[src/rtl/prco_prog_loader.sv]
// Program loader: receives framed program images over a byte link, writes 16-bit
// words into prco_lmem and holds prco_core in reset until a frame checks out.
module prco_prog_loader #(
    parameter logic [7:0]  MAGIC         = 8'hA5,
    parameter logic [15:0] BASE_ADDR     = 16'h0,
    parameter int unsigned MAX_WORDS     = 1024,
    parameter bit          HOLD_ON_RESET = 1'b1
) (
    input  logic        i_clk,
    input  logic        i_reset,
    input  logic        i_byte_valid,
    input  logic [7:0]  i_byte_data,
    output logic        q_byte_ready,
    output logic        q_mem_we,
    output logic [15:0] q_mem_addr,
    output logic [15:0] q_mem_din,
    output logic        q_core_reset,
    output logic        q_busy,
    output logic        q_done,
    output logic        q_err
);

    localparam int unsigned BYTE_W = 8;
    localparam int unsigned WORD_W = 16;

    typedef enum logic [3:0] {
        S_IDLE,
        S_LEN_HI,
        S_LEN_LO,
        S_DATA_HI,
        S_DATA_LO,
        S_WRITE,
        S_CSUM,
        S_DONE,
        S_ERR
    } state_t;

    state_t              state_q, state_d;
    logic [WORD_W-1:0]   count_q, count_d;
    logic [WORD_W-1:0]   index_q, index_d;
    logic [BYTE_W-1:0]   csum_q, csum_d;
    logic [BYTE_W-1:0]   hi_q, hi_d;
    logic                ready_q, ready_d;
    logic                we_q, we_d;
    logic [WORD_W-1:0]   addr_q, addr_d;
    logic [WORD_W-1:0]   din_q, din_d;
    logic                core_reset_q, core_reset_d;
    logic                busy_q, busy_d;
    logic                done_q, done_d;
    logic                err_q, err_d;

    logic                byte_acc;
    logic [WORD_W-1:0]   len_word;
    logic [WORD_W-1:0]   index_inc;

    assign byte_acc  = i_byte_valid && ready_q;
    assign len_word  = {count_q[WORD_W-1:BYTE_W], i_byte_data};
    assign index_inc = index_q + WORD_W'(1);

    // State and registered outputs
    always_ff @(posedge i_clk or posedge i_reset) begin
        if (i_reset) begin
            state_q      <= S_IDLE;
            count_q      <= '0;
            index_q      <= '0;
            csum_q       <= '0;
            hi_q         <= '0;
            ready_q      <= 1'b0;
            we_q         <= 1'b0;
            addr_q       <= BASE_ADDR;
            din_q        <= '0;
            core_reset_q <= HOLD_ON_RESET;
            busy_q       <= 1'b0;
            done_q       <= 1'b0;
            err_q        <= 1'b0;
        end else begin
            state_q      <= state_d;
            count_q      <= count_d;
            index_q      <= index_d;
            csum_q       <= csum_d;
            hi_q         <= hi_d;
            ready_q      <= ready_d;
            we_q         <= we_d;
            addr_q       <= addr_d;
            din_q        <= din_d;
            core_reset_q <= core_reset_d;
            busy_q       <= busy_d;
            done_q       <= done_d;
            err_q        <= err_d;
        end
    end

    // Frame parser: next state and next output values
    always_comb begin
        state_d      = state_q;
        count_d      = count_q;
        index_d      = index_q;
        csum_d       = csum_q;
        hi_d         = hi_q;
        we_d         = 1'b0;
        addr_d       = addr_q;
        din_d        = din_q;
        core_reset_d = core_reset_q;
        busy_d       = busy_q;
        done_d       = done_q;
        err_d        = err_q;

        unique case (state_q)
            S_IDLE, S_DONE, S_ERR: begin
                if (byte_acc && (i_byte_data == MAGIC)) begin
                    state_d      = S_LEN_HI;
                    core_reset_d = 1'b1;
                    busy_d       = 1'b1;
                    done_d       = 1'b0;
                    err_d        = 1'b0;
                    csum_d       = '0;
                    index_d      = '0;
                end
            end
            S_LEN_HI: begin
                if (byte_acc) begin
                    count_d = {i_byte_data, count_q[BYTE_W-1:0]};
                    state_d = S_LEN_LO;
                end
            end
            S_LEN_LO: begin
                if (byte_acc) begin
                    count_d = len_word;
                    if (len_word == '0) begin
                        state_d = S_CSUM;
                    end else if (32'(len_word) > 32'(MAX_WORDS)) begin
                        state_d = S_ERR;
                        err_d   = 1'b1;
                        busy_d  = 1'b0;
                    end else begin
                        state_d = S_DATA_HI;
                    end
                end
            end
            S_DATA_HI: begin
                if (byte_acc) begin
                    hi_d    = i_byte_data;
                    csum_d  = csum_q ^ i_byte_data;
                    state_d = S_DATA_LO;
                end
            end
            S_DATA_LO: begin
                // The write strobe is registered, so it is raised on entry to WRITE
                if (byte_acc) begin
                    csum_d  = csum_q ^ i_byte_data;
                    state_d = S_WRITE;
                    we_d    = 1'b1;
                    addr_d  = BASE_ADDR + index_q;
                    din_d   = {hi_q, i_byte_data};
                end
            end
            S_WRITE: begin
                index_d = index_inc;
                state_d = (index_inc == count_q) ? S_CSUM : S_DATA_HI;
            end
            S_CSUM: begin
                if (byte_acc) begin
                    busy_d = 1'b0;
                    if (i_byte_data == csum_q) begin
                        state_d      = S_DONE;
                        done_d       = 1'b1;
                        core_reset_d = 1'b0;
                    end else begin
                        state_d = S_ERR;
                        err_d   = 1'b1;
                    end
                end
            end
            default: begin
                state_d = S_IDLE;
            end
        endcase
    end

    // Ready drops only for the write slot
    assign ready_d = (state_d != S_WRITE);

    assign q_byte_ready = ready_q;
    assign q_mem_we     = we_q;
    assign q_mem_addr   = addr_q;
    assign q_mem_din    = din_q;
    assign q_core_reset = core_reset_q;
    assign q_busy       = busy_q;
    assign q_done       = done_q;
    assign q_err        = err_q;

endmodule

[config.mk]
export PLATFORM = ihp-sg13g2
export DESIGN_NAME = prco_prog_loader
export DESIGN_NICKNAME = d
export VERILOG_FILES = /design/src/rtl/prco_prog_loader.sv
export SDC_FILE = /design/constraint.sdc
export NUM_CORES = 1
export LEC_CHECK = 0
export ABC_AREA = 1
export BUFFER_PORTS_ARGS = -buffer_cell sg13g2_buf_1
export CAP_MARGIN = 20
export CORE_MARGIN = 22
export CORE_UTILIZATION = 47
export DETAILED_ROUTE_END_ITERATION = 8
export PLACE_DENSITY = 0.79
export SYNTH_ARGS = -nofsm -noshare
export SYNTH_HDL_FRONTEND = slang
export SYNTH_SLANG_ARGS = --single-unit
[constraint.sdc]
create_clock -name i_clk -period 5.8 [get_ports i_clk]
set_clock_uncertainty 0.1 [all_clocks]
set_input_delay 1.16 -clock i_clk [delete_from_list [all_inputs] [get_ports i_clk]]
set_output_delay 1.16 -clock i_clk [all_outputs]
set_load 0.02 [all_outputs]
==> impl_metrics.ini, run 1 <==
[synthesis]
synth_top_area_cell = dfrbpq_1
yosys_warnings = 1
synth-seq-area-share = 0.558
synthFlopType = dfrbpq_1
synth.area.mux_share = 0.0207
synth_compound_area_frac = 0.0998
avgSynthCellArea_um2 = 16.2
synth_fp_nets = 500
netlist_area_um2 = 7910
synth-seq-cells = 90
synthXorXnorAreaFrac = 0.0404
synth_area_leaders = dfrbpq_1 56%, nand2_1 9.5%, o21ai_1 8.3%
synth_cells = 489
synth_comb_area_leader = simple AND/OR/NAND/NOR gates
yosys.area_share.simple = 0.217
synth_cell_types = 26
synth_top_cell_area_share = 0.558

[global_route]
grt_max_degree = 17
antenna_found_initial = 0
overflow = 0
grt_use_total = 0.0661
grt_pass1_vias = 3572
grt_pass1_wl_mm = 22.9

[sta]
grt_setup_unrepaired = no
period_needed_ns = 2.33
max_freq_mhz = 429
finalSetupTns_ns = 0
tightestPinTransition_ns = 0.520
setup_viol = 0
maxSlewHeadroom = 0.793
drv_fanout = 1
final_max_slew_viol_count = 0
hold_viol = 0
fin_crit_sh = 0.402

[clock_tree]
htreeDepth = 4
clockBufferDepth = 2
cts_sinks = 90
clk_latency_ns = 0.34
hold_buffers = 0
cts_tree = built
ctsResizeCount = 0
numCtsBuffers = 17
cts_root_buffer = buf_4
postCtsSetupRepairBufs = 0
clk_pin_slew_ns = 0.03

[final_layout]
final_common_cell = nand2_1
nNetsFinal = 583
antenna_cells = 0
fillers = 936
seqCellArea_um2 = 4410
multi_input_area_um2 = 2990
layout-drive-gt1-share = 0.0573
area_delta_synth_final_pct = 10.5
final_cells = 576
layout_common_cells = 104 x nand2_1, 90 x dfrbpq_1, 79 x buf_1

[placement]
dp.cells = 553
portBuffers = 48
gp_congestion = 0.520
post-dp-hpwl_mm = 11.4

[die]
core_um2 = 16700
start_util = 0.475
io_pins = 49
die-area_um2 = 30200
die_width_um = 174
die_y_um = 174
num_tap_cells = 0
num_rows = 34

[job]
cap_viol_max_count = 0

[worst_hold_path]
hold_depth = 2
hp-class = flip-flop to flip-flop

[critical_path]
critPathArrivalTime_ns = 2.43
end_kind = flip-flop
required_ns = 5.90
critPathSlowestCell = nand3_1
crit_type = input port to flip-flop
cpPeakStageDelay_ns = 0.17
cp_cell_sequence = buf_1 > inv_1 > nor3_1 > nand3_1 > nand2_1 > inv_1 > a21oi_1 > nand3_1 > nor2_1 > nand2_1 > o21ai_1
reg2reg_depth = 13
cp-start-kind = input port
worstPathMaxFanout = 5

[outcome]
failed_checks = fanout limit
status = finished, violations left

[detailed_routing]
postRouteAntennaNets = 0
wire_per_inst_um = 25.1
drc_errors = 0
drt_pass1_iterations = 4
routed_via_density = 6.20
routed-via-count = 3574
wirelength_mm = 14.5
drt_iter0_markers = 205

[pwr]
finalPower_mw = 2.40
vdd_drop_max_uv = 1820
powerDensity_nw_per_um2 = 274
p_leak_nw = 537
## power by group
part / internal [mW] / switching (mW)
clock: 0.211 / 0.159
sequential: 1.24 / 0.120
combinational: 0.247 / 0.423
## synth_stat cells, types with 2 or more instances
cell,number
nor4_1,6
nand2_2,6
nor3_2,6
nand2_1,104
a21o_1,2
nor3_1,10
nand2b_1,4
nand4_1,8
a21oi_1,9
inv_1,60
xnor2_1,16
inv_2,2
nor2b_1,2
buf_1,12
nand3_1,32
xor2_1,6
nor2_1,27
dfrbpq_1,90
o21ai_1,72
mux2_1,9
## layer usage
| layer | vias to the layer above | wire length [um] | global-route usage |
|---|---|---|---|
| Metal5 | - | 17 | 0 |
| Metal4 | 9 | 464 | 0.000150 |
| Metal3 | 103 | 6840 | 0.110 |
| Metal2 | 1624 | 7160 | 0.161 |
| Metal1 | 1838 | - | - |
## per-stage QoR
| stage | setup WS [ns] | cell area (um2) | hold WS, ns | util |
|---|---|---|---|---|
| 2_1_floorplan | 2.78 | 7910 | 0.168 | - |
| 3_3_place_gp | 3.21 | 8310 | 0.176 | 0.499 |
| 3_5_place_dp | 3.16 | 8310 | 0.181 | 0.499 |
| 4_1_cts | 3.51 | 8730 | 0.192 | 0.524 |
| 5_1_grt | 3.31 | 8730 | 0.203 | 0.524 |
| 6_report | 3.47 | 8730 | 0.190 | 0.524 |
## area by class of cell
type	instances	share of cell area
repair buffers	79	0.0656
flip-flops and latches	90	0.505
multi-input cells	322	0.342
inverters	62	0.0391
clock buffers	17	0.0449
clock inverters	6	0.00374
## cells by family (layout without fill, tap and decap cells)
family | after synthesis | in the layout
mux | 9 | 9
compound gates | 85 | 85
xor+xnor | 22 | 22
buf+inv | 77 | 164
simple gates | 206 | 206
flops | 90 | 90
## critical path: cells and delay by family
kind | cells | cell delay, ns
AO/OA/AOI/OAI | 2 | 0.16
buffers and inverters | 3 | 0.32
AND/OR/NAND/NOR | 6 | 0.80
## sequential cells by signal, summed over array words and instances, names as in the netlist
name          cells
q_mem_din        16
index_q          16
q_mem_we          1
q_core_reset      1
q_byte_ready      1
hi_q              8
q_done            1
state_q           4
q_err             1
count_q          16
q_busy            1
csum_q            8
q_mem_addr       16
## path summary, 6_finish.rpt
kind	startpoint	end	slack (ns)
max in group asynchronous	i_reset	index_q[15]	3.61
min in group asynchronous	i_reset	csum_q[2]	1.00
max reg2reg	index_q[0]	state_q[0]	3.73
max	i_byte_data[2]	q_err	3.47
min reg2reg	hi_q[6]	hi_q[6]	0.19
min	hi_q[6]	hi_q[6]	0.19
Power figures use the tool's default switching activity.
==> run 2, diff against run 1 <==
Settings changed: ABC_AREA 1 to 0, PLACE_DENSITY 0.79 to 0.78.
Clock period 5.8 ns to 2.2 ns, I/O delays scaled along.
==> run 2 against run 1 <==
  * The flow still finishes with violations (fanout limit)
  * Combinational power grew to 2.6 times the previous value
  * Global-route usage grew 0.13 points
  * Largest power group unchanged
  * Non-clock buffer count grew 12
  * Core utilization shrank 0.90 points
  * Critical path depth shrank 4
  * Sequential power grew to 2.7 times the previous value
  * Count of clock-buffer cells in the layout is the same
  * Sequential share of layout area shrank 2.0 points
  * Worst setup slack lost 3.1 ns
  * Via count shrank 2.0%
==> impl_metrics.ini, run 2 <==
[outcome]
status = finished, violations left
failed_checks = fanout limit

[critical_path]
cpMostUsedCell = nand4_1
required_ns = 2.32
crit_type = flip-flop to flip-flop
r2r_slack_ns = 0.35
r2r-start = index_q[2]
cpPeakStageDelay_ns = 0.33
reg2reg_depth = 7
worst-path-buf-inv = 0
cp-start-kind = flip-flop
worstPathMaxFanout = 7
end_kind = flip-flop
critical_path.top_delay_family = simple AND/OR/NAND/NOR gates
r2r-end = state_q[0]
critPathSlowestCell = nand4_1
cp_cell_sequence = nand4_1 > or2_1 > nor4_2 > xnor2_1 > and3_1 > nand4_1 > a21o_1
critPathArrivalTime_ns = 1.97

[global_route]
grtUsagemetal4 = 0.00233
grt_use_total = 0.0674
grt_max_degree = 17
grt-busiest-layer = Metal2
gr-usage-metal2 = 0.175
metal3_usage = 0.101
overflow = 0
antenna_found_initial = 0
grt_pass1_vias = 3575
grt_pass1_wl_mm = 24.1

[synthesis]
synth-seq-cells = 90
synth_fp_nets = 467
synth_cells = 456
synth-seq-area-share = 0.525
synth_area_leaders = dfrbpq_1 53%, mux2_1 12%, o21ai_1 5.8%
avgSynthCellArea_um2 = 18.4
netlist_area_um2 = 8400
synth_top_area_cell = dfrbpq_1
yosys_warnings = 1
synthFlopType = dfrbpq_1
synth_cell_types = 33
synth_top_cell_area_share = 0.525
synth_top_cells_by_count = 90 x dfrbpq_1, 57 x mux2_1, 54 x o21ai_1
yosysMostFrequentCell = dfrbpq_1

[clock_tree]
cts_tree = built
ctsResizeCount = 0
numCtsBuffers = 17
clockBufferDepth = 2
clk_pin_slew_ns = 0.03
cts_sinks = 90
clk_latency_ns = 0.33
hold_buffers = 0
postCtsSetupRepairBufs = 0
htreeDepth = 4
cts_root_buffer = buf_4

[sta]
max_freq_mhz = 541
period_needed_ns = 1.85
finalSetupTns_ns = 0
hold_viol = 0
drv_fanout = 1
grt_setup_unrepaired = no
tightestPinTransition_ns = 0.316
maxSlewHeadroom = 0.874
final_max_slew_viol_count = 0
setup_viol = 0
fin_crit_sh = 0.841

[placement]
post-dp-hpwl_mm = 11.6
portBuffers = 48
dp.cells = 507
placed_area_um2 = 8670
gp_congestion = 0.519

[detailed_routing]
wl_metal3_mm = 6.30
routed_via_density = 6.61
drt_iter0_markers = 228
wl_metal2_mm = 8.13
postRouteAntennaNets = 0
routed-via-count = 3504
wl_metal4_um = 541
wirelength_mm = 15.0
drt_pass1_iterations = 4
drc_errors = 0
wire_per_inst_um = 28.3

[pwr]
powerDensity_nw_per_um2 = 695
vdd_drop_max_uv = 8700
finalPower_mw = 6.32
p_leak_nw = 587

[worst_hold_path]
hold_depth = 2
hold_end = q_mem_addr[14]
hold_start = q_mem_addr[14]
hp-class = flip-flop to flip-flop

[final_layout]
final_cell_area_um2 = 9100
fillers = 963
layout_common_cells = 90 x dfrbpq_1, 86 x buf_1, 57 x mux2_1
nNetsFinal = 537
antenna_cells = 0
area_delta_synth_final_pct = 8.36
layout-drive-gt1-share = 0.0585
final_common_cell = dfrbpq_1
final_cells = 530

[die]
die-area_um2 = 31600
io_pins = 49
die_y_um = 178
start_util = 0.476
num_rows = 35
core_um2 = 17700
num_tap_cells = 0
die_width_um = 178

[job]
cap_viol_max_count = 0
-- run 2: cell types whose count changed after synthesis, moves of 9 or more --
| cell | previous run | this run |
|---|---|---|
| a21oi_1 | 9 | 20 |
| buf_1 | 12 | 24 |
| inv_1 | 60 | 11 |
| mux2_1 | 9 | 57 |
| nand2_1 | 104 | 32 |
| nand3_1 | 32 | 5 |
| nor2_1 | 27 | 36 |
| nor2b_1 | 2 | 14 |
| o21ai_1 | 72 | 54 |
-- run 2: stage by stage --
stage | hold WS (ns) | setup WS, ns | util
2_1_floorplan | 0.171 | 0.542 | -
3_3_place_gp | 0.174 | 0.323 | 0.491
3_5_place_dp | 0.175 | 0.287 | 0.491
4_1_cts | 0.185 | 0.378 | 0.515
5_1_grt | 0.206 | 0.209 | 0.515
6_report | 0.183 | 0.350 | 0.515
-- run 2: tightest hold or removal path, delay by kind of cell, from the launching register on --
kind | cells | cell delay, ns
and+or+nand+nor | 1 | 0.03
AOI/OAI and AO/OA | 1 | 0.04
DFF | 1 | 0.18
-- run 2: final cells by class --
type | count | area [um2] | share of cell area
inverter | 11 | 61.7 | 0.00678
clock buffer | 17 | 392 | 0.0431
timing repair buffer | 91 | 675 | 0.0742
multi-input combinational | 315 | 3530 | 0.388
sequential | 90 | 4410 | 0.485
clock inverter | 6 | 32.7 | 0.00359
-- run 2: worst max-delay path by stage --
stage	start	endpoint	slack [ns]	depth (start not counted)
after CTS	index_q[2]	state_q[0]	0.38	7
after global placement	i_byte_valid	csum_q[3]	0.32	8
final	index_q[2]	state_q[0]	0.35	7
after floorplan	i_byte_valid	csum_q[5]	0.54	10
after global routing	index_q[2]	state_q[0]	0.21	6
after detailed placement	i_byte_valid	csum_q[2]	0.29	8
-- run 2: logic make-up (layout without fill, tap and decap cells) --
| logic type | Yosys count | in the layout | share of synthesized area |
|---|---|---|---|
| mux | 58 | 58 | 0.126 |
| xor+xnor | 20 | 20 | 0.0346 |
| compound gates | 89 | 89 | 0.102 |
| buf+inv | 51 | 125 | 0.0547 |
| flops | 90 | 90 | 0.525 |
| simple gates | 148 | 148 | 0.158 |
-- run 2: metal layers --
layer	up-vias	share of wire
Metal1	1784	-
Metal2	1612	0.54
Metal3	108	0.42
Metal4	0	0.036
Metal5	-	0
-- run 2: power by group --
group          switching, mW  internal [mW]  total [mW]
registers              0.392           3.22        3.61
clock network          0.410          0.556       0.967
logic                  0.920          0.821        1.74
total                   1.72           4.60        6.32
==> run 3, diff against run 2 <==
Settings changed: PLACE_DENSITY 0.78 to 0.81.
Clock period 2.2 ns to 1.5 ns, I/O delays scaled along.
==> run 3 against run 2 <==
  * The run ends with fanout limit, setup timing unresolved
  * Non-clock buffer count rose by 63
  * Worst setup slack lost 0.39 ns
  * Via count rose by 6.2%
  * Routed wire length rose by 4.2%
  * Power up 50%
  * Hold slack worse by 0.089 ns
  * Sequential power up 44%
  * Cell count is 12% higher
  * Combinational power increased by 62%
  * Clock power rose by 47%
  * Critical path type unchanged
  * Critical endpoint unchanged
  * Highest routed layer unchanged
==> impl_metrics.ini, run 3 (same netlist as run 2, synthesis figures left out) <==
[critical_path]
critical_path.top_delay_family = simple AND/OR/NAND/NOR gates
reg2reg_depth = 8
cp_cell_sequence = nand4_1 > buf_2 > or2_2 > nor4_2 > xnor2_1 > and3_1 > nand4_1 > a21o_1
required_ns = 1.62
end_kind = flip-flop
r2r-start = index_q[3]
r2r_slack_ns = -0.04
cp-start-kind = flip-flop
cp-startpoint = index_q[3]
critPathArrivalTime_ns = 1.66
cpMostUsedCell = nand4_1
worst-path-buf-inv = 1
worstPathMaxFanout = 5
crit_type = flip-flop to flip-flop
cpPeakStageDelay_ns = 0.18
r2r-end = state_q[0]
critPathSlowestCell = dfrbpq_2

[global_route]
overflow = 0
grt_pass1_wl_mm = 24.8
grt_pass1_vias = 3690
grt_use_total = 0.0695
antenna_found_initial = 0
grt_max_degree = 17

[final_layout]
layout_common_cells = 137 x buf_1, 88 x dfrbpq_1, 57 x mux2_1
final_cell_area_um2 = 9670
area_delta_synth_final_pct = 15.1
fin_util = 0.548
final_cells = 593
nNetsFinal = 600
layout-drive-gt1-share = 0.0860
final_common_cell = buf_1
antenna_cells = 0

[worst_hold_path]
hold_start = i_byte_data[6]
hp-class = input port to flip-flop
hold_depth = 2
hold_end = hi_q[6]

[die]
die_width_um = 178
num_rows = 35
num_tap_cells = 0
die_y_um = 178
start_util = 0.476
core_um2 = 17700
die-area_um2 = 31600
io_pins = 49

[sta]
drv_fanout = 1
holdWs_ns = 0.0937
finalSetupTns_ns = -0.0737
final_max_slew_viol_count = 0
grt_setup_unrepaired = yes
maxSlewHeadroom = 0.892
layout_setup_ws_ns = -0.0413
fin_crit_sh = 1.03
setup_viol = 2
max_freq_mhz = 649
tightestPinTransition_ns = 0.272
period_needed_ns = 1.54
hold_viol = 0

[job]
cap_viol_max_count = 0

[detailed_routing]
wl_metal4_um = 786
wl_metal2_mm = 8.38
routed-via-count = 3722
routed_via_density = 6.28
drc_errors = 0
wire_per_inst_um = 26.3
wirelength_mm = 15.6
postRouteAntennaNets = 0
drt_iter0_markers = 199
drt_pass1_iterations = 4
wl_metal3_mm = 6.44

[placement]
dp.cells = 563
dp_slack_ns = -0.0665
portBuffers = 48
placed_area_um2 = 9150
post-dp-hpwl_mm = 12.2
gp_congestion = 0.523

[clock_tree]
cts_tree = built
clk_pin_slew_ns = 0.04
cts_sinks = 90
htreeDepth = 4
numCtsBuffers = 17
cts_root_buffer = buf_4
clockBufferDepth = 2
clk_latency_ns = 0.34
hold_buffers = 0

[outcome]
failed_checks = fanout limit, setup timing
status = finished, violations left

[pwr]
power_switching_mw = 2.57
powerDensity_nw_per_um2 = 978
clkPwrFrac = 0.150
combPwrFrac = 0.299
swShare = 0.272
p_int_mw = 6.88
p_seq_frac = 0.551
p_leak_nw = 557
vdd_drop_max_uv = 9180
finalPower_mw = 9.45
## run 3: cell count changes in the layout (fill, tap and decap cells not counted), moves of 2 or more
cell / before / now
nor3_2: 1 / 3
dfrbpq_2: 0 / 2
nor3_1: 13 / 11
dfrbpq_1: 90 / 88
buf_8: 16 / 18
buf_2: 4 / 8
buf_4: 2 / 8
buf_1: 86 / 137
## run 3: what timing repair did
action	in CTS	in global routing
setup buffers	3	4
pin swaps	5	9
resized for setup	2	8
setup endpoints to repair	3	6
## run 3: worst max path at each step
| stage | endpoint | slack (ns) | cells after the start |
|---|---|---|---|
| detailed placement | state_q[0] | -0.07 | 8 |
| global route | state_q[2] | -0.15 | 8 |
| CTS | state_q[0] | -0.05 | 8 |
| floorplan | state_q[0] | -0.05 | 9 |
| finish | state_q[0] | -0.04 | 8 |
| global placement | state_q[0] | 0.01 | 8 |
## run 3: cell type report
class / count / area (um2)
clock buffer: 17 / 392
clock inverter: 6 / 32.7
fill: 953 / 7990
inverter: 11 / 61.7
multi-input combinational: 315 / 3550
sequential: 90 / 4410
timing repair buffer: 154 / 1220
## run 3: per-layer routing
layer,up-vias,share of wire,global-route usage
Metal3,149,0.41,0.102
Metal2,1659,0.54,0.185
Metal4,0,0.050,0.000728
Metal1,1914,-,-
Metal5,-,0,0
## run 3: power groups by stage
stage	sequential [mW]	clock (mW)	combinational [mW]
4_1_cts	5.22	1.44	2.81
2_1_floorplan	5.31	0	1.94
6_report	5.21	1.42	2.82
3_3_place_gp	5.21	0	2.70
3_5_place_dp	5.24	0	2.80
5_1_grt	5.31	1.53	3.11
## run 3: worst register-to-register path, stage by stage, from the launching register on
cell and delay [ns]:
dfrbpq_2 0.18, nand4_1 0.13, buf_2 0.12, or2_2 0.17, nor4_2 0.16, xnor2_1 0.12, and3_1 0.14, nand4_1 0.16
a21o_1 0.14
